Note: the PDK is modified. The flow below ran on ASAP7 with modified .lib files, in which the cells' delays, pin capacitances and power were randomly rescaled. The results are therefore not those of the original ASAP7. The other PDK files (.lef, .gds, wire RC) are unchanged.

<file path="src/rtl/dma_bus_master_if.sv">
// Memory/IO bus between the DMA initiator and its responder/arbiter.
// One access in flight at a time; the responder completes it by raising bus_ready.
interface dma_bus_master_if #(
  parameter int ADDR_W = 28
);
  logic [ADDR_W-1:0] bus_addr;
  logic              bus_read;
  logic              bus_write;
  logic [1:0]        bus_width;
  logic [31:0]       bus_wdata;
  logic [31:0]       bus_rdata;
  logic              bus_ready;

  modport master (
    output bus_addr, bus_read, bus_write, bus_width, bus_wdata,
    input  bus_rdata, bus_ready
  );

  modport slave (
    input  bus_addr, bus_read, bus_write, bus_width, bus_wdata,
    output bus_rdata, bus_ready
  );
endinterface

</file>
<file path="src/rtl/dma_bus_master.sv">
// Single-channel DMA engine: copies COUNT halfwords/words, one read then one write per unit,
// and pulses done_irq once the last write has been accepted.
module dma_bus_master #(
  parameter int ADDR_W = 28,
  parameter int CNT_W  = 14
) (
  input  logic              clk_mem,
  input  logic              rst_n,
  input  logic [ADDR_W-1:0] cfg_src,
  input  logic [ADDR_W-1:0] cfg_dst,
  input  logic [CNT_W-1:0]  cfg_count,
  input  logic [1:0]        cfg_src_ctl,
  input  logic [1:0]        cfg_dst_ctl,
  input  logic              cfg_word,
  input  logic              start,
  input  logic              abort,
  output logic              busy,
  output logic              done_irq,
  dma_bus_master_if.master  bus
);

  typedef enum logic [1:0] {IDLE, READ, WRITE, DONE} state_e;

  localparam logic [CNT_W:0] REM_ONE  = {{CNT_W{1'b0}}, 1'b1};
  localparam logic [CNT_W:0] REM_FULL = {1'b1, {CNT_W{1'b0}}};

  state_e            state_q, state_d;
  logic [ADDR_W-1:0] src_q, src_d, dst_q, dst_d;
  logic [CNT_W:0]    rem_q, rem_d;
  logic [31:0]       data_q, data_d;
  logic              word_q, word_d;
  logic [1:0]        sctl_q, sctl_d, dctl_q, dctl_d;

  logic              busy_q, busy_d;
  logic              done_q, done_d;
  logic              rd_q, rd_d;
  logic              wr_q, wr_d;
  logic [1:0]        width_q, width_d;
  logic [ADDR_W-1:0] addr_q, addr_d;
  logic [31:0]       wdata_q, wdata_d;

  // Plain ADDR_W-bit arithmetic gives the required wrap in both directions.
  function automatic logic [ADDR_W-1:0] step_addr(input logic [ADDR_W-1:0] a,
                                                  input logic inc, input logic dec,
                                                  input logic word);
    logic [ADDR_W-1:0] d;
    d = word ? ADDR_W'(4) : ADDR_W'(2);
    if (inc)      return a + d;
    else if (dec) return a - d;
    else          return a;
  endfunction

  always_comb begin
    state_d = state_q;
    src_d   = src_q;
    dst_d   = dst_q;
    rem_d   = rem_q;
    data_d  = data_q;
    word_d  = word_q;
    sctl_d  = sctl_q;
    dctl_d  = dctl_q;

    case (state_q)
      IDLE: begin
        if (start) begin
          word_d  = cfg_word;
          sctl_d  = cfg_src_ctl;
          dctl_d  = cfg_dst_ctl;
          src_d   = cfg_src & ~(cfg_word ? ADDR_W'(3) : ADDR_W'(1));
          dst_d   = cfg_dst & ~(cfg_word ? ADDR_W'(3) : ADDR_W'(1));
          rem_d   = (cfg_count == '0) ? REM_FULL : {1'b0, cfg_count};
          state_d = READ;
        end
      end
      READ: begin
        if (abort) begin
          state_d = IDLE;
        end else if (bus.bus_ready) begin
          data_d  = word_q ? bus.bus_rdata : {bus.bus_rdata[15:0], bus.bus_rdata[15:0]};
          state_d = WRITE;
        end
      end
      WRITE: begin
        // An accepted write is committed even when abort arrives in the same cycle.
        if (bus.bus_ready) begin
          src_d   = step_addr(src_q, sctl_q == 2'b00, sctl_q == 2'b01, word_q);
          dst_d   = step_addr(dst_q, dctl_q == 2'b00 || dctl_q == 2'b11,
                              dctl_q == 2'b01, word_q);
          rem_d   = rem_q - REM_ONE;
          state_d = abort ? IDLE : ((rem_q == REM_ONE) ? DONE : READ);
        end else if (abort) begin
          state_d = IDLE;
        end
      end
      DONE:    state_d = IDLE;
      default: state_d = IDLE;
    endcase

    // Outputs are the registered image of the next state.
    busy_d  = (state_d != IDLE);
    done_d  = (state_d == DONE);
    rd_d    = (state_d == READ);
    wr_d    = (state_d == WRITE);
    width_d = (rd_d || wr_d) ? (word_d ? 2'b10 : 2'b01) : 2'b00;
    addr_d  = rd_d ? src_d : (wr_d ? dst_d : '0);
    wdata_d = wr_d ? data_d : 32'h0;
  end

  always_ff @(posedge clk_mem or negedge rst_n) begin
    if (!rst_n) begin
      state_q <= IDLE;
      src_q   <= '0;
      dst_q   <= '0;
      rem_q   <= '0;
      data_q  <= '0;
      word_q  <= 1'b0;
      sctl_q  <= 2'b00;
      dctl_q  <= 2'b00;
      busy_q  <= 1'b0;
      done_q  <= 1'b0;
      rd_q    <= 1'b0;
      wr_q    <= 1'b0;
      width_q <= 2'b00;
      addr_q  <= '0;
      wdata_q <= '0;
    end else begin
      state_q <= state_d;
      src_q   <= src_d;
      dst_q   <= dst_d;
      rem_q   <= rem_d;
      data_q  <= data_d;
      word_q  <= word_d;
      sctl_q  <= sctl_d;
      dctl_q  <= dctl_d;
      busy_q  <= busy_d;
      done_q  <= done_d;
      rd_q    <= rd_d;
      wr_q    <= wr_d;
      width_q <= width_d;
      addr_q  <= addr_d;
      wdata_q <= wdata_d;
    end
  end

  assign busy          = busy_q;
  assign done_irq      = done_q;
  assign bus.bus_read  = rd_q;
  assign bus.bus_write = wr_q;
  assign bus.bus_width = width_q;
  assign bus.bus_addr  = addr_q;
  assign bus.bus_wdata = wdata_q;

endmodule
</file>
<file path="src/flat_wrapper.sv">
// flat-port wrapper written by rule: the top's interface ports become plain ports
module dma_bus_master_flat 
#(
  parameter int ADDR_W = 28,
  parameter int CNT_W  = 14
)
  (clk_mem, rst_n, cfg_src, cfg_dst, cfg_count, cfg_src_ctl, cfg_dst_ctl, cfg_word, start, abort, busy, done_irq, bus_bus_addr, bus_bus_read, bus_bus_write, bus_bus_width, bus_bus_wdata, bus_bus_rdata, bus_bus_ready);
  dma_bus_master_if #(.ADDR_W(ADDR_W)) bus_i ();
  input  logic clk_mem;
  input  logic rst_n;
  input  logic [ADDR_W-1:0] cfg_src;
  input  logic [ADDR_W-1:0] cfg_dst;
  input  logic [CNT_W-1:0] cfg_count;
  input  logic [1:0] cfg_src_ctl;
  input  logic [1:0] cfg_dst_ctl;
  input  logic cfg_word;
  input  logic start;
  input  logic abort;
  output logic busy;
  output logic done_irq;
  output wire logic [$bits(bus_i.bus_addr)-1:0] bus_bus_addr;
  output wire logic [$bits(bus_i.bus_read)-1:0] bus_bus_read;
  output wire logic [$bits(bus_i.bus_write)-1:0] bus_bus_write;
  output wire logic [$bits(bus_i.bus_width)-1:0] bus_bus_width;
  output wire logic [$bits(bus_i.bus_wdata)-1:0] bus_bus_wdata;
  input wire logic [$bits(bus_i.bus_rdata)-1:0] bus_bus_rdata;
  input wire logic [$bits(bus_i.bus_ready)-1:0] bus_bus_ready;
  assign bus_bus_addr = bus_i.bus_addr;
  assign bus_bus_read = bus_i.bus_read;
  assign bus_bus_write = bus_i.bus_write;
  assign bus_bus_width = bus_i.bus_width;
  assign bus_bus_wdata = bus_i.bus_wdata;
  assign bus_i.bus_rdata = bus_bus_rdata;
  assign bus_i.bus_ready = bus_bus_ready;
  dma_bus_master #(.ADDR_W(ADDR_W), .CNT_W(CNT_W)) u_core (.clk_mem(clk_mem), .rst_n(rst_n), .cfg_src(cfg_src), .cfg_dst(cfg_dst), .cfg_count(cfg_count), .cfg_src_ctl(cfg_src_ctl), .cfg_dst_ctl(cfg_dst_ctl), .cfg_word(cfg_word), .start(start), .abort(abort), .busy(busy), .done_irq(done_irq), .bus(bus_i));
endmodule
</file>
<file path="config.mk">
export PLATFORM = asap7
export DESIGN_NAME = dma_bus_master_flat
export DESIGN_NICKNAME = d
export VERILOG_FILES = /design/src/rtl/dma_bus_master_if.sv /design/src/rtl/dma_bus_master.sv /design/src/flat_wrapper.sv
export SDC_FILE = /design/constraint.sdc
export NUM_CORES = 1
export LEC_CHECK = 0
export ABC_AREA = 1
export BUFFER_PORTS_ARGS = -buffer_cell BUFx2_ASAP7_75t_R
export CORE_MARGIN = 1
export CORE_UTILIZATION = 55
export CORNER = WC
export DETAILED_ROUTE_END_ITERATION = 10
export GPL_TIMING_DRIVEN = 0
export PLACE_DENSITY_LB_ADDON = 0.08
export SETUP_SLACK_MARGIN = 50.0
export SLEW_MARGIN = 10
export SYNTH_ARGS = -nofsm -noshare
export SYNTH_HDL_FRONTEND = slang
export SYNTH_SLANG_ARGS = --single-unit
export WC_NLDM_LIB_FILES = /design/modified/asap7sc7p5t_AO_RVT_SS_nldm_211120.lib /design/modified/asap7sc7p5t_INVBUF_RVT_SS_nldm_220122.lib /design/modified/asap7sc7p5t_OA_RVT_SS_nldm_211120.lib /design/modified/asap7sc7p5t_SIMPLE_RVT_SS_nldm_211120.lib /design/modified/asap7sc7p5t_SEQ_RVT_SS_nldm_220123.lib
</file>
<file path="constraint.sdc">
# times in ps, capacitances in fF
create_clock -name clk_mem -period 660 [get_ports clk_mem]
set_input_delay 132 -clock clk_mem [delete_from_list [all_inputs] [get_ports clk_mem]]
set_output_delay 132 -clock clk_mem [all_outputs]
set_load 5 [all_outputs]
</file>
<file path="asap7_excerpts/config.mk">
# Some lines of asap7/config.mk
# The design's config.mk overrides what is set with ?=.
export DONT_USE_CELLS          = *x1p*_ASAP7* *xp*_ASAP7*
export DONT_USE_CELLS          += SDF* ICG*
export IO_PLACER_H             ?= M4
export IO_PLACER_V             ?= M5
export MIN_ROUTING_LAYER       ?= M2
export MIN_CLK_ROUTING_LAYER   ?= M4
export MAX_ROUTING_LAYER       ?= M7
</file>
<file path="asap7_excerpts/tech.lef">
# Some lines of asap7/lef/asap7_tech_1x_201209.lef
LAYER M1
  TYPE ROUTING ;
  DIRECTION VERTICAL ;
  PITCH 0.036 ;
  WIDTH 0.018 ;
END M1
LAYER M2
  TYPE ROUTING ;
  DIRECTION HORIZONTAL ;
  WIDTH 0.018 ;
  PITCH 0.045 0.036 ;
END M2
LAYER M3
  TYPE ROUTING ;
  DIRECTION VERTICAL ;
  PITCH 0.036 ;
  WIDTH 0.018 ;
END M3
LAYER M4
  TYPE ROUTING ;
  DIRECTION HORIZONTAL ;
  PITCH 0.048 ;
  WIDTH 0.024 ;
END M4
LAYER M5
  TYPE ROUTING ;
  DIRECTION VERTICAL ;
  PITCH 0.048 ;
  WIDTH 0.024 ;
END M5
LAYER M6
  TYPE ROUTING ;
  DIRECTION HORIZONTAL ;
  PITCH 0.064 ;
  WIDTH 0.032 ;
END M6
LAYER M7
  TYPE ROUTING ;
  DIRECTION VERTICAL ;
  PITCH 0.064 ;
  WIDTH 0.032 ;
  TYPE ROUTING ;
  DIRECTION VERTICAL ;
END M7
# Some lines of asap7/lef/asap7sc7p5t_28_R_1x_220121a.lef
SITE asap7sc7p5t
  CLASS CORE ;
  SIZE 0.054 BY 0.270 ;
END asap7sc7p5t
</file>
<file path="asap7_excerpts/setRC.tcl">
# Some lines of asap7/setRC.tcl
# Resistance in kohm and capacitance in fF, per um of wire. Final timing uses extracted values instead.
set_layer_rc -layer M2 -resistance 4.62311E-02 -capacitance 1.84542E-01
set_layer_rc -layer M3 -resistance 3.63251E-02 -capacitance 1.53955E-01
set_layer_rc -layer M4 -resistance 2.03083E-02 -capacitance 1.89434E-01
set_layer_rc -layer M5 -resistance 1.93005E-02 -capacitance 1.71593E-01
set_layer_rc -layer M6 -resistance 1.18619E-02 -capacitance 1.76146E-01
set_layer_rc -layer M7 -resistance 1.25311E-02 -capacitance 1.47030E-01
set_wire_rc -signal -resistance 3.23151E-02 -capacitance 1.73323E-01
set_wire_rc -clock -resistance 5.13971E-02 -capacitance 1.44549E-01
</file>
<file path="asap7_excerpts/modified/cells.lib">
/* Modified .lib (not the original ASAP7 values) */
/* Excerpt of the modified library that the flow read. Cells: for some kinds of gate, the type with
   the most instances after synthesis of run 1. It also covers part of the worst setup path after
   layout of run 1. Some of that path's arcs have their delay table, with only the index points near
   the path's slews and loads. Of an arc's conditions, only those that set its delay on the path are
   kept. The other tables are samples, cut to their first index points. All files have the units and
   conditions of the first. Everything else is left out. */
/* /design/modified/asap7sc7p5t_AO_RVT_SS_nldm_211120.lib (modified) */
library (asap7sc7p5t_AO_RVT_SS_nldm_211120) {
  delay_model : table_lookup;
  capacitive_load_unit (1,ff);
  leakage_power_unit : "1pW";
  time_unit : "1ps";
  voltage_unit : "1V";
  input_threshold_pct_fall : 50;
  input_threshold_pct_rise : 50;
  nom_voltage : 0.63;
  output_threshold_pct_fall : 50;
  output_threshold_pct_rise : 50;
  slew_lower_threshold_pct_fall : 10;
  slew_lower_threshold_pct_rise : 10;
  slew_upper_threshold_pct_fall : 90;
  slew_upper_threshold_pct_rise : 90;
  lu_table_template (delay_template_7x7_x1) {
    variable_1 : input_net_transition;
    variable_2 : total_output_net_capacitance;
  }
  cell (AO21x1_ASAP7_75t_R) {
    area : 0.08748;
    leakage_power () {
      value : 1276.46;
    }
    pin (Y) {
      direction : output;
      function : "(A1 * A2) + (B)";
      timing () {
        related_pin : "A1";
        timing_sense : positive_unate;
        timing_type : combinational;
        cell_rise (delay_template_7x7_x1) {
          index_1 ("5, 10, 20, 40");
          index_2 ("1.44, 2.88");
          values ( \
            "30.0478, 39.7611", \
            "31.3188, 41.0306", \
            "33.7365, 43.4516", \
            "38.1996, 47.9604" \
          );
        }
      }
    }
    pin (A1) {
      direction : input;
      capacitance : 0.617407;
    }
    pin (A2) {
      direction : input;
      capacitance : 0.633902;
    }
    pin (B) {
      direction : input;
      capacitance : 0.634969;
    }
  }
}
/* /design/modified/asap7sc7p5t_INVBUF_RVT_SS_nldm_220122.lib (modified) */
library (asap7sc7p5t_INVBUF_RVT_SS_nldm_211120) {
  lu_table_template (delay_template_7x7_x1) {
    variable_1 : input_net_transition;
    variable_2 : total_output_net_capacitance;
  }
  cell (BUFx2_ASAP7_75t_R) {
    area : 0.0729;
    leakage_power () {
      value : 1867.04;
    }
    pin (Y) {
      direction : output;
      function : "A";
    }
    pin (A) {
      direction : input;
      capacitance : 0.541955;
    }
  }
  cell (BUFx3_ASAP7_75t_R) {
    area : 0.08748;
    pin (Y) {
      direction : output;
      function : "A";
      timing () {
        related_pin : "A";
        timing_sense : positive_unate;
        timing_type : combinational;
        cell_fall (delay_template_7x7_x1) {
          index_1 ("20, 40, 80");
          index_2 ("1.44, 2.88, 5.76");
          values ( \
            "33.9976, 37.8282, 44.2174", \
            "41.8543, 45.6557, 52.0689", \
            "53.8263, 57.9923, 64.6863" \
          );
        }
      }
    }
    pin (A) {
      direction : input;
      capacitance : 0.628846;
    }
  }
  cell (INVx1_ASAP7_75t_R) {
    area : 0.04374;
    leakage_power () {
      value : 424.295;
    }
    pin (Y) {
      direction : output;
      function : "!A";
      timing () {
        related_pin : "A";
        timing_sense : negative_unate;
        timing_type : combinational;
        cell_rise (delay_template_7x7_x1) {
          index_1 ("80, 160");
          index_2 ("0.72, 1.44, 2.88");
          values ( \
            "26.4626, 35.6415, 49.4248", \
            "34.6601, 47.3824, 66.6415" \
          );
        }
      }
    }
    pin (A) {
      direction : input;
      capacitance : 0.526677;
    }
  }
}
/* /design/modified/asap7sc7p5t_OA_RVT_SS_nldm_211120.lib (modified) */
library (asap7sc7p5t_OA_RVT_SS_nldm_211120) {
  lu_table_template (delay_template_7x7_x1) {
    variable_1 : input_net_transition;
    variable_2 : total_output_net_capacitance;
  }
  power_lut_template (power_template_7x7_x1) {
    variable_1 : input_transition_time;
    variable_2 : total_output_net_capacitance;
  }
  cell (OA21x2_ASAP7_75t_R) {
    area : 0.10206;
    pin (Y) {
      direction : output;
      function : "(A1 * B) + (A2 * B)";
      timing () {
        related_pin : "A1";
        timing_sense : positive_unate;
        timing_type : combinational;
        cell_rise (delay_template_7x7_x1) {
          index_1 ("40, 80, 160");
          index_2 ("2.88, 5.76");
          values ( \
            "44.1604, 53.5167", \
            "53.9297, 63.4349", \
            "67.6433, 77.1813" \
          );
        }
      }
    }
    pin (A1) {
      direction : input;
      capacitance : 0.518135;
    }
    pin (A2) {
      direction : input;
      capacitance : 0.548353;
    }
    pin (B) {
      direction : input;
      capacitance : 0.536924;
    }
  }
  cell (OAI21x1_ASAP7_75t_R) {
    area : 0.11664;
    leakage_power () {
      value : 1164.62;
    }
    pin (Y) {
      direction : output;
      function : "(!A1 * !A2) + (!B)";
      internal_power () {
        related_pin : "B";
        when : "(!A1 * A2)";
        rise_power (power_template_7x7_x1) {
          index_1 ("5, 10, 20");
          index_2 ("0.72, 1.44, 2.88");
          values ( \
            "0.476373, 0.482333, 0.487563", \
            "0.467905, 0.473853, 0.482286", \
            "0.456486, 0.464498, 0.470118" \
          );
        }
      }
    }
    pin (A1) {
      direction : input;
      capacitance : 1.03852;
    }
    pin (A2) {
      direction : input;
      capacitance : 0.883111;
    }
    pin (B) {
      direction : input;
      capacitance : 1.17924;
    }
  }
}
/* /design/modified/asap7sc7p5t_SIMPLE_RVT_SS_nldm_211120.lib (modified) */
library (asap7sc7p5t_SIMPLE_RVT_SS_nldm_211120) {
  lu_table_template (delay_template_7x7_x1) {
    variable_1 : input_net_transition;
    variable_2 : total_output_net_capacitance;
  }
  power_lut_template (power_template_7x7_x1) {
    variable_1 : input_transition_time;
    variable_2 : total_output_net_capacitance;
  }
  cell (AND3x1_ASAP7_75t_R) {
    area : 0.08748;
    leakage_power () {
      value : 1281.63;
    }
    pin (Y) {
      direction : output;
      function : "(A * B * C)";
      timing () {
        related_pin : "A";
        timing_sense : positive_unate;
        timing_type : combinational;
        cell_rise (delay_template_7x7_x1) {
          index_1 ("5, 10");
          index_2 ("0.72, 1.44, 2.88");
          values ( \
            "53.3989, 63.113, 79.9654", \
            "55.4146, 65.0714, 81.972" \
          );
        }
      }
    }
    pin (A) {
      direction : input;
      capacitance : 0.504775;
    }
    pin (B) {
      direction : input;
      capacitance : 0.470242;
    }
    pin (C) {
      direction : input;
      capacitance : 0.469516;
    }
  }
  cell (NAND2x1_ASAP7_75t_R) {
    area : 0.08748;
    leakage_power () {
      value : 601.741;
    }
    pin (Y) {
      direction : output;
      function : "(!A) + (!B)";
      internal_power () {
        related_pin : "B";
        rise_power (power_template_7x7_x1) {
          index_1 ("5, 10");
          index_2 ("0.72, 1.44, 2.88");
          values ( \
            "0.181156, 0.186822, 0.190944", \
            "0.173716, 0.180811, 0.185725" \
          );
        }
      }
    }
    pin (A) {
      direction : input;
      capacitance : 1.09138;
    }
    pin (B) {
      direction : input;
      capacitance : 1.09084;
    }
  }
  cell (NAND2x2_ASAP7_75t_R) {
    area : 0.1458;
    pin (Y) {
      direction : output;
      function : "(!A) + (!B)";
      timing () {
        related_pin : "B";
        timing_sense : negative_unate;
        timing_type : combinational;
        cell_fall (delay_template_7x7_x1) {
          index_1 ("40, 80, 160");
          index_2 ("2.88, 5.76");
          values ( \
            "22.8616, 30.7435", \
            "29.7979, 40.5806", \
            "38.2814, 53.3869" \
          );
        }
      }
    }
    pin (A) {
      direction : input;
      capacitance : 2.11364;
    }
    pin (B) {
      direction : input;
      capacitance : 2.25492;
    }
  }
  cell (NOR2x1_ASAP7_75t_R) {
    area : 0.08748;
    leakage_power () {
      value : 960.296;
    }
    pin (Y) {
      direction : output;
      function : "(!A * !B)";
      timing () {
        related_pin : "A";
        timing_sense : negative_unate;
        timing_type : combinational;
        cell_rise (delay_template_7x7_x1) {
          index_1 ("5, 10, 20");
          index_2 ("0.72, 1.44, 2.88");
          values ( \
            "24.1243, 32.169, 48.0828", \
            "26.9479, 35.0522, 51.0314", \
            "31.8358, 40.0007, 56.0771" \
          );
        }
      }
    }
    pin (A) {
      direction : input;
      capacitance : 1.15645;
    }
    pin (B) {
      direction : input;
      capacitance : 1.17545;
    }
  }
  cell (OR3x1_ASAP7_75t_R) {
    area : 0.08748;
    leakage_power () {
      value : 564.818;
    }
    pin (Y) {
      direction : output;
      function : "(A) + (B) + (C)";
      timing () {
        related_pin : "A";
        timing_sense : positive_unate;
        timing_type : combinational;
        cell_rise (delay_template_7x7_x1) {
          index_1 ("5, 10, 20");
          index_2 ("0.72, 1.44, 2.88");
          values ( \
            "19.2508, 24.1277, 33.4729", \
            "20.996, 25.8969, 35.2861", \
            "24.4764, 29.3513, 38.6338" \
          );
        }
      }
    }
    pin (A) {
      direction : input;
      capacitance : 0.538195;
    }
    pin (B) {
      direction : input;
      capacitance : 0.500685;
    }
    pin (C) {
      direction : input;
      capacitance : 0.501196;
    }
  }
  cell (TIEHIx1_ASAP7_75t_R) {
    area : 0.04374;
    leakage_power () {
      value : 1.03824;
    }
    pin (H) {
      direction : output;
      function : "1";
    }
  }
  cell (XOR2x2_ASAP7_75t_R) {
    area : 0.16038;
    leakage_power () {
      value : 2073.66;
    }
    pin (Y) {
      direction : output;
      function : "(A * !B) + (!A * B)";
      timing () {
        related_pin : "A";
        timing_sense : negative_unate;
        timing_type : combinational;
        when : "B";
        cell_rise (delay_template_7x7_x1) {
          index_1 ("10, 20, 40, 80");
          index_2 ("1.44, 2.88, 5.76");
          values ( \
            "50.1711, 56.23, 66.7723", \
            "53.5624, 59.6765, 70.2199", \
            "59.8224, 65.9288, 76.4693", \
            "68.9428, 75.0448, 85.6278" \
          );
        }
      }
    }
    pin (A) {
      direction : input;
      capacitance : 0.83031;
    }
    pin (B) {
      direction : input;
      capacitance : 0.883133;
    }
  }
}
/* /design/modified/asap7sc7p5t_SEQ_RVT_SS_nldm_220123.lib (modified) */
library (asap7sc7p5t_SEQ_RVT_SS_nldm_220123) {
  lu_table_template (delay_template_7x7) {
    variable_1 : input_net_transition;
    variable_2 : total_output_net_capacitance;
  }
  power_lut_template (passive_power_template_7x1) {
    variable_1 : input_transition_time;
  }
  cell (DFFASRHQNx1_ASAP7_75t_R) {
    area : 0.37908;
    leakage_power () {
      value : 2042.24;
    }
    pin (QN) {
      direction : output;
      function : "IQN";
      timing () {
        related_pin : "CLK";
        timing_sense : non_unate;
        timing_type : rising_edge;
        cell_fall (delay_template_7x7) {
          index_1 ("10, 20, 40");
          index_2 ("1.44, 2.88");
          values ( \
            "150.145, 173.43", \
            "156.177, 179.47", \
            "167.5, 190.809" \
          );
        }
      }
    }
    pin (CLK) {
      direction : input;
      capacitance : 0.390584;
      internal_power () {
        when : "(!D * !RESETN * !SETN * !QN)";
        rise_power (passive_power_template_7x1) {
          index_1 ("5, 10");
          values ( \
            "0.331138, 0.328686" \
          );
        }
      }
    }
    pin (D) {
      direction : input;
      capacitance : 0.47503;
    }
    pin (RESETN) {
      direction : input;
      capacitance : 0.633622;
    }
    pin (SETN) {
      direction : input;
      capacitance : 0.923769;
    }
    ff (IQN,IQNN) {
      clear : "!SETN";
      clocked_on : "CLK";
      next_state : "!D";
      preset : "!RESETN";
    }
  }
}
</file>
The following results are with the modified .lib, not the original.
# --- Word level (Yosys, flattened, before mapping) ---
# Index checks and enable logic that the tools add are counted.
op_classes:
  div: 0
  n_reduce_logical: 10
  n_shift: 0
  add_sub_neg: 5
  order_cmp: 0
  multipliers: 0
  eq_ne: 12
  mux: 35
  bitwise: 3
ops:
  columns: ["op", "n"]
  rows:
  - ["$mux W28", 10]
  - ["$mux W32", 5]
  - ["$pmux W28 S2", 2]
  - ["$add A28 B28 Y28", 2]
  - ["$and A28 B28 Y28", 2]
  - ["$sub A28 B28 Y28", 2]
  - ["$mux W15", 3]
  - ["$pmux W15 S2", 1]
  - ["$not A28 Y28", 1]
  - ["$mux W2", 10]
  - ["$eq A15 B1 Y1 const B", 1]
  - ["$sub A15 B1 Y15 const B", 1]
  - ["$logic_not A14 Y1", 1]
  - ["$eq A2 B2 Y1 const B", 5]
  - ["$eq A2 B1 Y1 const B", 4]
  - ["$pmux W2 S4", 1]
  - ["$logic_not A2 Y1", 3]
  - ["$ne A2 B2 Y1 const B", 2]
  - ["$reduce_bool A2 Y1", 2]
  - ["$mux W3", 1]
  - ["$reduce_and A3 Y1", 1]
  - ["$logic_or A1 B1 Y1", 2]
  - ["$mux W1", 2]
  - ["$reduce_and A2 Y1", 1]
word_totals:
  inputBits: 112
  regBits: 176
  memories: 0
  out_inout_bits: 66
  latchBits: 0
  romBits: 0
  mem_bits_rw: 0
  wordCells: 80

# --- Depth between registers and ports, before layout ---
# Gate-level depths: netlist of run 1.
logic_depth:
  word_depth: 8
  mapped_depth: 15
  ltp_nobuf: 14

# --- Worst setup path after synthesis of run 1 ---
# Ideal clock, no wire load.
synth_timing:
  path_kind: "reg-to-reg"
  start: "reg u_core.sctl_q[1]"
  end: "reg u_core.addr_q[24] (netlist: u_core.bus.bus_addr[24])"
  setup_ps: 61.9
  synth_period_minus_slack_ps: 629.6
  path_buffers: 1
  path_slack_ps: 30.4
  t_arrival_ps: 567.7
  t_required_ps: 598.1
  path_stages_with_launch: 12
  cell_sequence: "DFFASRHQNx1 NAND2x2 INVx2 BUFx3 OR4x1 NAND2x1 INVx1 OAI21x1 NAND2x1 OAI21x1 NAND2x1 OAI21x1"
synth_between:
  elab_chain_len: 6
  elab_cells_between_ends: 7
  classes_between: "1 x eq/ne; 5 x mux; 1 x reduce/logical"
synth_lines:
  columns: ["element", "line", "rtl"]
  rows:
  - ["start, declared", "dma_bus_master.sv:32", "logic [1:0] sctl_q, sctl_d, dctl_q, dctl_d;"]
  - ["start signal, assigned", "dma_bus_master.sv:133", "sctl_q <= sctl_d;"]
  - ["$eq A2 B1 Y1", "dma_bus_master.sv:86", "src_d = step_addr(src_q, sctl_q == 2'b00, sctl_q == 2'b01, word_q);"]
  - ["$mux W28", "dma_bus_master.sv:49", "else if (dec) return a - d;"]
  - ["$mux W28 *", "dma_bus_master.sv:48", "if (inc) return a + d;"]
  - ["$mux W28 *", "dma_bus_master.sv:85", "if (bus.bus_ready) begin"]
  - ["$pmux W28 S2 *", "dma_bus_master.sv:63", "case (state_q)"]
  - ["net u_core.src_d[24]", "dma_bus_master.sv:28", "logic [ADDR_W-1:0] src_q, src_d, dst_q, dst_d;"]
  - ["$mux W28 *", "dma_bus_master.sv:105", "addr_d = rd_d ? src_d : (wr_d ? dst_d : '0);"]
  - ["net u_core.addr_d[24]", "dma_bus_master.sv:39", "logic [ADDR_W-1:0] addr_q, addr_d;"]
  - ["end signal, assigned", "dma_bus_master.sv:140", "addr_q <= addr_d;"]
  - ["end, declared", "dma_bus_master.sv:39", null]
# The timed path passes the listed nets; every way through them passes the cells marked *.
# A chain may end at the register's enable or synchronous reset.

# --- Final worst setup path of run 1 ---
layout_timing:
  start: "reg u_core.word_q"
  end: "reg u_core.addr_q[5] (netlist: u_core.bus.bus_addr[5])"
layout_between:
  elab_cells_between_ends: 15
  classes_between: "4 x add/sub; 11 x mux"
layout_lines:
  columns: ["element", "line", "rtl"]
  rows:
  - ["start, declared", "dma_bus_master.sv:31", "logic word_q, word_d;"]
  - ["start signal, assigned", "dma_bus_master.sv:132", "word_q <= word_d;"]
  - ["$mux W3 *", "dma_bus_master.sv:47", "d = word ? ADDR_W'(4) : ADDR_W'(2);"]
  - ["$sub A28 B28 Y28", "dma_bus_master.sv:49", null]
  - ["$mux W28", "dma_bus_master.sv:49", null]
  - ["$mux W28 *", "dma_bus_master.sv:48", null]
  - ["$mux W28 *", "dma_bus_master.sv:85", null]
  - ["$pmux W28 S2 *", "dma_bus_master.sv:63", null]
  - ["net u_core.src_d[5]", "dma_bus_master.sv:28", null]
  - ["$mux W28 *", "dma_bus_master.sv:105", null]
  - ["net u_core.addr_d[5]", "dma_bus_master.sv:39", null]
# Marks and branches as above.

# --- Use of the excerpt's cells after synthesis of run 1 ---
synth_cells_by_type:
  columns: ["cell", "n", "total_area_um2"]
  rows:
  - ["INVx1", 324, 14.172]
  - ["NAND2x1", 196, 17.146]
  - ["DFFASRHQNx1", 176, 66.718]
  - ["OAI21x1", 126, 14.697]
  - ["OR3x1", 83, 7.261]
  - ["AO21x1", 69, 6.036]
  - ["OA21x2", 66, 6.736]
  - ["BUFx2", 44, 3.208]
  - ["AND3x1", 33, 2.887]
  - ["XOR2x2", 14, 2.245]
  - ["BUFx3", 14, 1.225]
  - ["NOR2x1", 5, 0.437]
  - ["NAND2x2", 3, 0.437]
  - ["TIEHIx1", 1, 0.044]
  - ["types not in the excerpt (26)", 271, 32.382]
  - ["all cells", 1425, 175.631]

# --- Slew, load and delay along the final worst setup path of run 1 ---
# Extracted parasitics: loads include the wires, and delays are computed at the effective capacitance, not at the whole load.
layout_launch:
  path_kind: "reg-to-reg"
  launch_clock_arrival_ps: 152.5
layout_arcs:
  columns: ["cell", "arc", "edges", "wire_delay_in_ps", "input_transition_ps", "load_cap_fF", "cell_delay_ps", "t_out_ps"]
  rows:
  - ["DFFASRHQNx1", "CLK->QN", "rise->fall", 0.0, 30.2, 2.77, 183.3, 335.7]
  - ["INVx1", "A->Y", "fall->rise", 0.4, 97.1, 2.32, 47.1, 383.2]
  - ["OA21x2", "A1->Y", "rise->rise", 0.4, 58.4, 3.35, 49.9, 433.6]
  - ["INVx2", "A->Y", "rise->fall", 0.7, 32.8, 0.94, 13.5, 447.8]
  - ["OAI21x1", "A2->Y", "fall->rise", 0.1, 12.7, 4.98, 40.8, 488.6]
  - ["NAND2x2", "B->Y", "rise->fall", 0.5, 77.6, 3.64, 32.0, 521.1]
  - ["BUFx3", "A->Y", "fall->fall", 0.3, 37.8, 2.06, 42.5, 563.9]
  - ["AO21x1", "B->Y", "fall->fall", 0.2, 17.1, 1.76, 40.9, 605.0]
  - ["XOR2x2", "A->Y", "fall->rise", 0.1, 26.0, 1.19, 54.3, 659.5]
  - ["AO21x1", "A1->Y", "rise->rise", 0.2, 18.4, 1.84, 35.9, 695.6]
  - ["AO22x1", "B1->Y", "rise->rise", 0.4, 35.8, 1.10, 40.5, 736.6]
layout_capture:
  t_arrival_ps: 736.7
  t_required_ps: 763.5
  path_slack_ps: 26.8

The following results are with the modified .lib, not the original.
==> summary.md, run 1 <==
| Metric | Value |
|---|---|
| Status | finished clean |
| # DRC | 0 |
| Setup-failing EPs final | 0 |
| Die area | slightly below 400 um^2 |
| Area growth syn-to-layout | 24.6% |
| Combinational Power Share | 57.1% |
| Worst Max-Slew Pin Slew | 200 ps |
| Routed M4 length | approximately 750 um |
| Tmin final | 633 ps |
| Clock Tree Buf Depth | 2 |
| CTS buffer count | 17 |
| CTS tree | done |
| Unrepaired setup endpoints after global routing | yes |
| Netlist cell types | 40 |
| Placed cells | 1907 |
| CTS Root Cell | BUFx4 |
| Psw | between 0.7 and 0.8 mW |
| Hold Path Origin | cfg_dst[1] |
| Die Wd | 19.9 um |
| Worst-skew pair later-pin latency | approximately 150 ps |
| Sw Ratio | between 30% and 40% |
| LEAKAGE | approximately 1500 nW |
| Placed Area | around 200 um^2 |
| HP Class | in2reg |
| Skew final | 10.7 ps |
| Max-slew violation total from the final report | 0 |
| Wire per inst | ~2.3 um |
| Reg2reg setup slack | 27 ps |
| Drt initial violations | 387 |
| Maximum clock frequency | ~1.6 GHz |
| Crit path max fanout | 4 |
| Vias | about 15000 |
| Synthesized cell area | approximately 180 um^2 |
| Arrival @ worst endpoint | between 700 and 800 ps |
| Clock transition at the registers of the reported paths | about 32 ps |
| Fraction of power consumed by sequential logic | 31.5% |
| Fin crit share | ~96% |
| Total grt overflow | 0 |
| M2 wire length | roughly 1.6 mm |
| Routed WL | slightly below 5 mm |
| Clock sinks | between 150 and 200 |
| Fin cells | about 2100 |
| Hpwl dp | between 3 and 4 mm |
| Ant. Diodes | 0 |
| Int Power | around 1.2 mW |
| Final ANT Viol Nets | 0 |
| R2R Path Start | u_core.word_q |
| Worst Path Required | 764 ps |
| Port bufs | 174 |
| M3 wire len | between 2 and 2.5 mm |
| PwrDens | approximately 9100 nW/um^2 |
| Starting Density | between 50 and 60% |
| Gpl congestion | ~0.6 |
| Crit Path Class | reg2reg |
| CP Capture Type | flop |
| Die Y-Extent | between 15 and 20 um |
| Relative slew slack | between 30% and 40% |
| Commonest non-fill, non-tap cell in the layout | INVx1 |
| Total GRT Usage | 14.8% |
| Most frequent cells in the layout | INVx1 (303), BUFx2 (295), NAND2x1 (194), DFFASRHQNx1 (176), TIEHIx1 (176) |
| Largest net degree at the start of global routing | 61 |
| Setup WS pre-CTS | -50.2 ps |
| Tot Pwr | 1.99 mW |
| Final-report hold violation count | 0 |
| I/O pin total | 178 |
| First-pass GRT wire length | ~7 mm |
| Vias in the first global route | 13500 |
| Syn Area/Cell | 0.123 um^2 |
| DRT Pass-1 Iters | 4 |
| Worst reg2reg path depth | 10 |
| Vias per cell | 7.26 |
| Setup WS post-layout | around 27 ps |
| Clock power frac | between 10% and 20% |
| Peak VDD IR | ~3000 uV |
| Hold Slack | roughly 12 ps |
| Hold Crit Endpoint | u_core.dst_q[1] |
| Final layout net count | 2039 |
| Core ar. | 313 um^2 |
| Fraction of layout cells with a size suffix above 1 | 30.4% |
| Design area | 219 um^2 |
| Critical R2R Capture | u_core.bus.bus_addr[5] |
| H-tree depth | 4 |
| Hold path cells | 2 |
| Mapped Cells | 1425 |
| Startpoint Class | flop |
| FP Rows | 65 |
| YS warnings | 1 |
| Seq/Total Area, Yosys | between 30 and 40% |
| FF+latch count, synth | about 180 |
| Max-Cap Viols | 0 |
worst max-delay path, cell delays in order, from the launching register on:
cell         delay [ps]
DFFASRHQNx1         183
INVx1                47
OA21x2               50
INVx2                14
OAI21x1              41
NAND2x2              32
BUFx3                43
AO21x1               41
XOR2x2               54
AO21x1               36
AO22x1               41
area by class of cell:
type	count	area [um^2]
Sequential cell	176	66.7
Inverter	333	15.1
Tap cell	130	3.79
Tie cell	176	7.70
Multi-Input combinational cell	846	88.5
Buffer	69	6.63
Clock buffer	20	3.89
Clock inverter	12	2.25
Fill cell	1745	93.8
Timing Repair Buffer	308	24.3
layer usage:
| metal | vias up | share of wire, % | global-route usage [%] |
|---|---|---|---|
| M5 | 2 | 3.9 | 4.05 |
| M4 | 176 | 16 | 3.90 |
| M6 | 0 | 0.062 | 0 |
| M3 | 1296 | 48 | 29.3 |
| M2 | 8079 | 33 | 35.5 |
| M7 | - | 0 | 0 |
| M1 | 5470 | - | - |
worst max-delay path by stage:
stage	start	endpoint	slack [ps]
after floorplan	u_core.sctl_q[1]	u_core.bus.bus_addr[24]	33
after global placement	rst_n	u_core.bus.bus_addr[22]	-74
after detailed placement	u_core.sctl_q[1]	u_core.bus.bus_addr[21]	-50
after CTS	u_core.word_q	u_core.bus.bus_addr[12]	32
after global routing	u_core.sctl_q[1]	u_core.bus.bus_addr[21]	11
final	u_core.word_q	u_core.bus.bus_addr[5]	27
flip-flops by register name, indices dropped and copies added (netlist names), 2 cells and up:
register and cells:
u_core.dctl_q 2, u_core.src_q 28, u_core.dst_q 28, u_core.data_q 32
u_core.bus.bus_width 2, u_core.bus.bus_addr 28, u_core.state_q 2, u_core.rem_q 15
u_core.bus.bus_wdata 32, u_core.sctl_q 2
synth_stat cells, drive strengths merged:
library cell	n	area, um^2
OR3	83	7.26
AOI211	8	1.40
OR4	31	3.16
AND3	33	2.89
XNOR2	1	0.160
OA211	5	0.583
OA31	1	0.219
OR5	2	0.233
AO21	70	6.14
AOI22	4	0.583
INV	333	14.8
DFFASRHQN	176	66.7
TIEHI	1	0.0437
NAND3	38	6.09
NAND2	199	17.6
AO32	56	6.53
AOI21	31	3.62
AO22	8	1.06
BUF	69	6.01
OA21	66	6.74
OAI22	10	1.46
OAI21	126	14.7
OR2	45	3.94
AND2	8	0.758
AO221	2	0.292
NOR2	5	0.437
XOR2	14	2.25
logic make-up (layout without fill, tap and decap cells):
group	count (synthesis)	in the layout	share of synthesized area, %
other	1	176	0.0249
and+or+nand+nor	444	444	24.1
buffers and inverters	402	742	11.8
xor gates and xnor gates	15	15	1.37
DFF	176	176	38.0
AOI/OAI and AO/OA	387	387	24.7
timing repair:
action	4_1_cts	5_1_grt
setup buffers	76	30
pin swaps	31	30
hold endpoints to repair	48	0
resized for setup	27	47
setup endpoints to repair	112	67
hold buffers	23	0
gates cloned	0	2
per-stage QoR:
step / utilization [%] / setup TNS [ps]
floorplan: - / 0
global placement: 63.9 / -11863
detailed placement: 64.3 / -538
CTS: 68.9 / 0
global route: 70.0 / 0
finish: 70.0 / 0
power groups by stage:
stage	clock network, mW	registers, mW	logic, mW
finish	0.225	0.627	1.14
global placement	0	0.668	0.962
detailed placement	0	0.667	0.971
floorplan	0	0.652	0.831
CTS	0.226	0.630	1.07
global route	0.235	0.631	1.17
Power figures use the tool's default switching activity.
==> run 2: changes to the inputs <==
==> constraint.sdc (replaced) <==
# times in ps, capacitances in fF
create_clock -name clk_mem -period 741 [get_ports clk_mem]
set_input_delay 148.2 -clock clk_mem [delete_from_list [all_inputs] [get_ports clk_mem]]
set_output_delay 148.2 -clock clk_mem [all_outputs]
set_load 5 [all_outputs]
The following results are with the modified .lib, not the original.
==> run 2 against run 1 <==
  * Critical path depth is 1 lower
  * Clock-buffer cell count unchanged
  * Via count shrank 4.4%
  * Global-route usage down 0.52 points
  * Non-clock buffer count shrank 116
  * Clock power is 4% lower
  * Sequential share of layout area is 1.5 points higher
  * Final cell count is 5.6% lower
  * Total power down 15%
==> summary.md, run 2 (synthesized netlist as in run 1, its figures left out) <==
| Metric | Value |
|---|---|
| Clock sinks | between 150 and 200 |
| Clock Tree Buf Depth | 2 |
| Worst Path Required | between 800 and 900 ps |
| M2 wire length | approximately 1.5 mm |
| LEAKAGE | about 1400 nW |
| Max-slew violation total from the final report | 0 |
| CTS Root Cell | BUFx4 |
| Gpl congestion | between 0.5 and 0.6 |
| CTS tree | done |
| Crit path max fanout | 10 |
| Drt initial violations | just under 400 |
| Post-Route Utilization | between 60 and 70% |
| Tmin final | 671 ps |
| Final ANT Viol Nets | 0 |
| Routed WL | about 4.6 mm |
| Skew final | ~11 ps |
| Final-report hold violation count | 0 |
| Relative slew slack | between 40% and 50% |
| Hold Slack | about 15 ps |
| Fin crit share | between 90% and 100% |
| Total GRT Usage | 14.3% |
| Worst Max-Slew Pin Slew | 188 ps |
| PwrDens | about 8100 nW/um^2 |
| Vias | roughly 14000 |
| Total grt overflow | 0 |
| Resized cells post-CTS | 0 |
| # DRC | 0 |
| Unrepaired setup endpoints after global routing | yes |
| Die Wd | around 20 um |
| Setup-failing EPs final | 0 |
| Starting Density | roughly 56% |
| DRT Pass-1 Iters | 4 |
| FILL cells | around 1800 |
| Top cell by count, worst path | OAI21x1 |
| Wire per inst | around 2.4 um |
| Startpoint Class | flop |
| FP Rows | 65 |
| Vias in the first global route | 12900 |
| HP Class | in2reg |
| Worst-skew pair later-pin latency | approximately 150 ps |
| Die area | about 390 um^2 |
| Crit-path max cell delay | 197 ps |
| First-pass GRT wire length | between 6 and 7 mm |
| CP Capture Type | flop |
| Final layout net count | slightly below 2000 |
| H-tree depth | 4 |
| Placed cells | ~1900 |
| I/O pin total | about 180 |
| Maximum clock frequency | 1.49 GHz |
| Largest net degree at the start of global routing | 66 |
| Area growth syn-to-layout | 18.7% |
| Core ar. | ~310 um^2 |
| Commonest non-fill, non-tap cell in the layout | INVx1 |
| Ant. Diodes | 0 |
| Status | finished clean |
| Placed Area | approximately 200 um^2 |
| Design area | 209 um^2 |
| Most frequent cells in the layout | INVx1 (325), BUFx2 (228), NAND2x1 (196), DFFASRHQNx1 (176), TIEHIx1 (176) |
| Die Y-Extent | 19.9 um |
| Arrival @ worst endpoint | roughly 770 ps |
| Cells along the critical path | NAND2x2 -> BUFx3 -> BUFx2 -> OAI21x1 -> NAND3x1 -> XOR2x2 -> OAI21x1 -> NAND2x1 -> OAI21x1 |
| Port bufs | about 170 |
| Clock transition at the registers of the reported paths | about 33 ps |
| Max-Cap Viols | 0 |
| Register area | ~67 um^2 |
| Fin cells | 1954 |
| Peak VDD IR | around 2900 uV |
| Routed M4 length | 717 um |
| CTS buffer count | 17 |
| M3 wire len | approximately 2.2 mm |
| Crit Path Class | reg2reg |
| Hpwl dp | 3.54 mm |
| Multi-input logic area | slightly below 90 um^2 |
| CP max stage cell | DFFASRHQNx1 |
| Fraction of layout cells with a size suffix above 1 | between 20 and 25% |
| Vias per cell | approximately 7.4 |
[run 2: power breakdown]
group	total (mW)	internal (mW)	switching, mW
Combinational	0.891	0.408	0.483
Sequential	0.581	0.500	0.0806
Clock	0.216	0.125	0.0905
[run 2: through the flow]
stage	setup slack (ps)	total power, mW	TNS, ps
2_1_floorplan	111	1.32	0
3_3_place_gp	-8.07	1.45	-299
3_5_place_dp	22.8	1.46	0
4_1_cts	63.0	1.67	0
5_1_grt	44.3	1.73	0
6_report	70.3	1.69	0
[run 2: routing by layer]
metal	part of all wire (%)	vias to the layer above	GRT usage [%]
M1	-	5240	-
M2	33	7743	33.4
M3	47	1206	27.7
M4	16	171	5.26
M5	4.3	6	4.05
M6	0.043	0	0
M7	0	-	0
[run 2: path summary, 6_finish.rpt]
| kind | start | to | slack, ps | cells past startpoint |
|---|---|---|---|---|
| setup / recovery | u_core.sctl_q[0] | u_core.bus.bus_addr[15] | 70 | 9 |
| hold / removal | bus_bus_rdata[0] | u_core.data_q[0] | 15 | 2 |
| setup reg to reg | u_core.sctl_q[0] | u_core.bus.bus_addr[15] | 70 | 9 |
| hold reg to reg | u_core.dst_q[0] | u_core.bus.bus_addr[0] | 130 | 1 |
| max in group asynchronous | rst_n | u_core.bus.bus_addr[22] | 461 | 5 |
| min in group asynchronous | rst_n | u_core.rem_q[14] | 30 | 3 |
[run 2: final cells by class]
class / count / share of cell area (%)
tie cells: 176 / 3.69
repair buffers: 192 / 7.15
clock buffers: 20 / 2.10
multi-input cells: 846 / 42.2
flip-flops and latches: 176 / 32.0
well taps: 130 / 1.82
clock inverters: 12 / 1.03
inverters: 333 / 7.09
plain buffers: 69 / 2.88
[run 2: worst max-delay path: cells and delay by family, from the launching register on]
family	cells	cell delay, ps
flip-flops	1	197
buffers and inverters	2	160
AND/OR/NAND/NOR	3	134
AO/OA/AOI/OAI	3	67
XOR/XNOR	1	54
[run 2: what timing repair did]
| item | in CTS | in global routing |
|---|---|---|
| setup buffers | 5 | 9 |
| pin swaps | 0 | 0 |
| endpoints found under the hold margin | 51 | 4 |
| hold buffers | 1 | 1 |
| setup endpoints to repair | 18 | 8 |
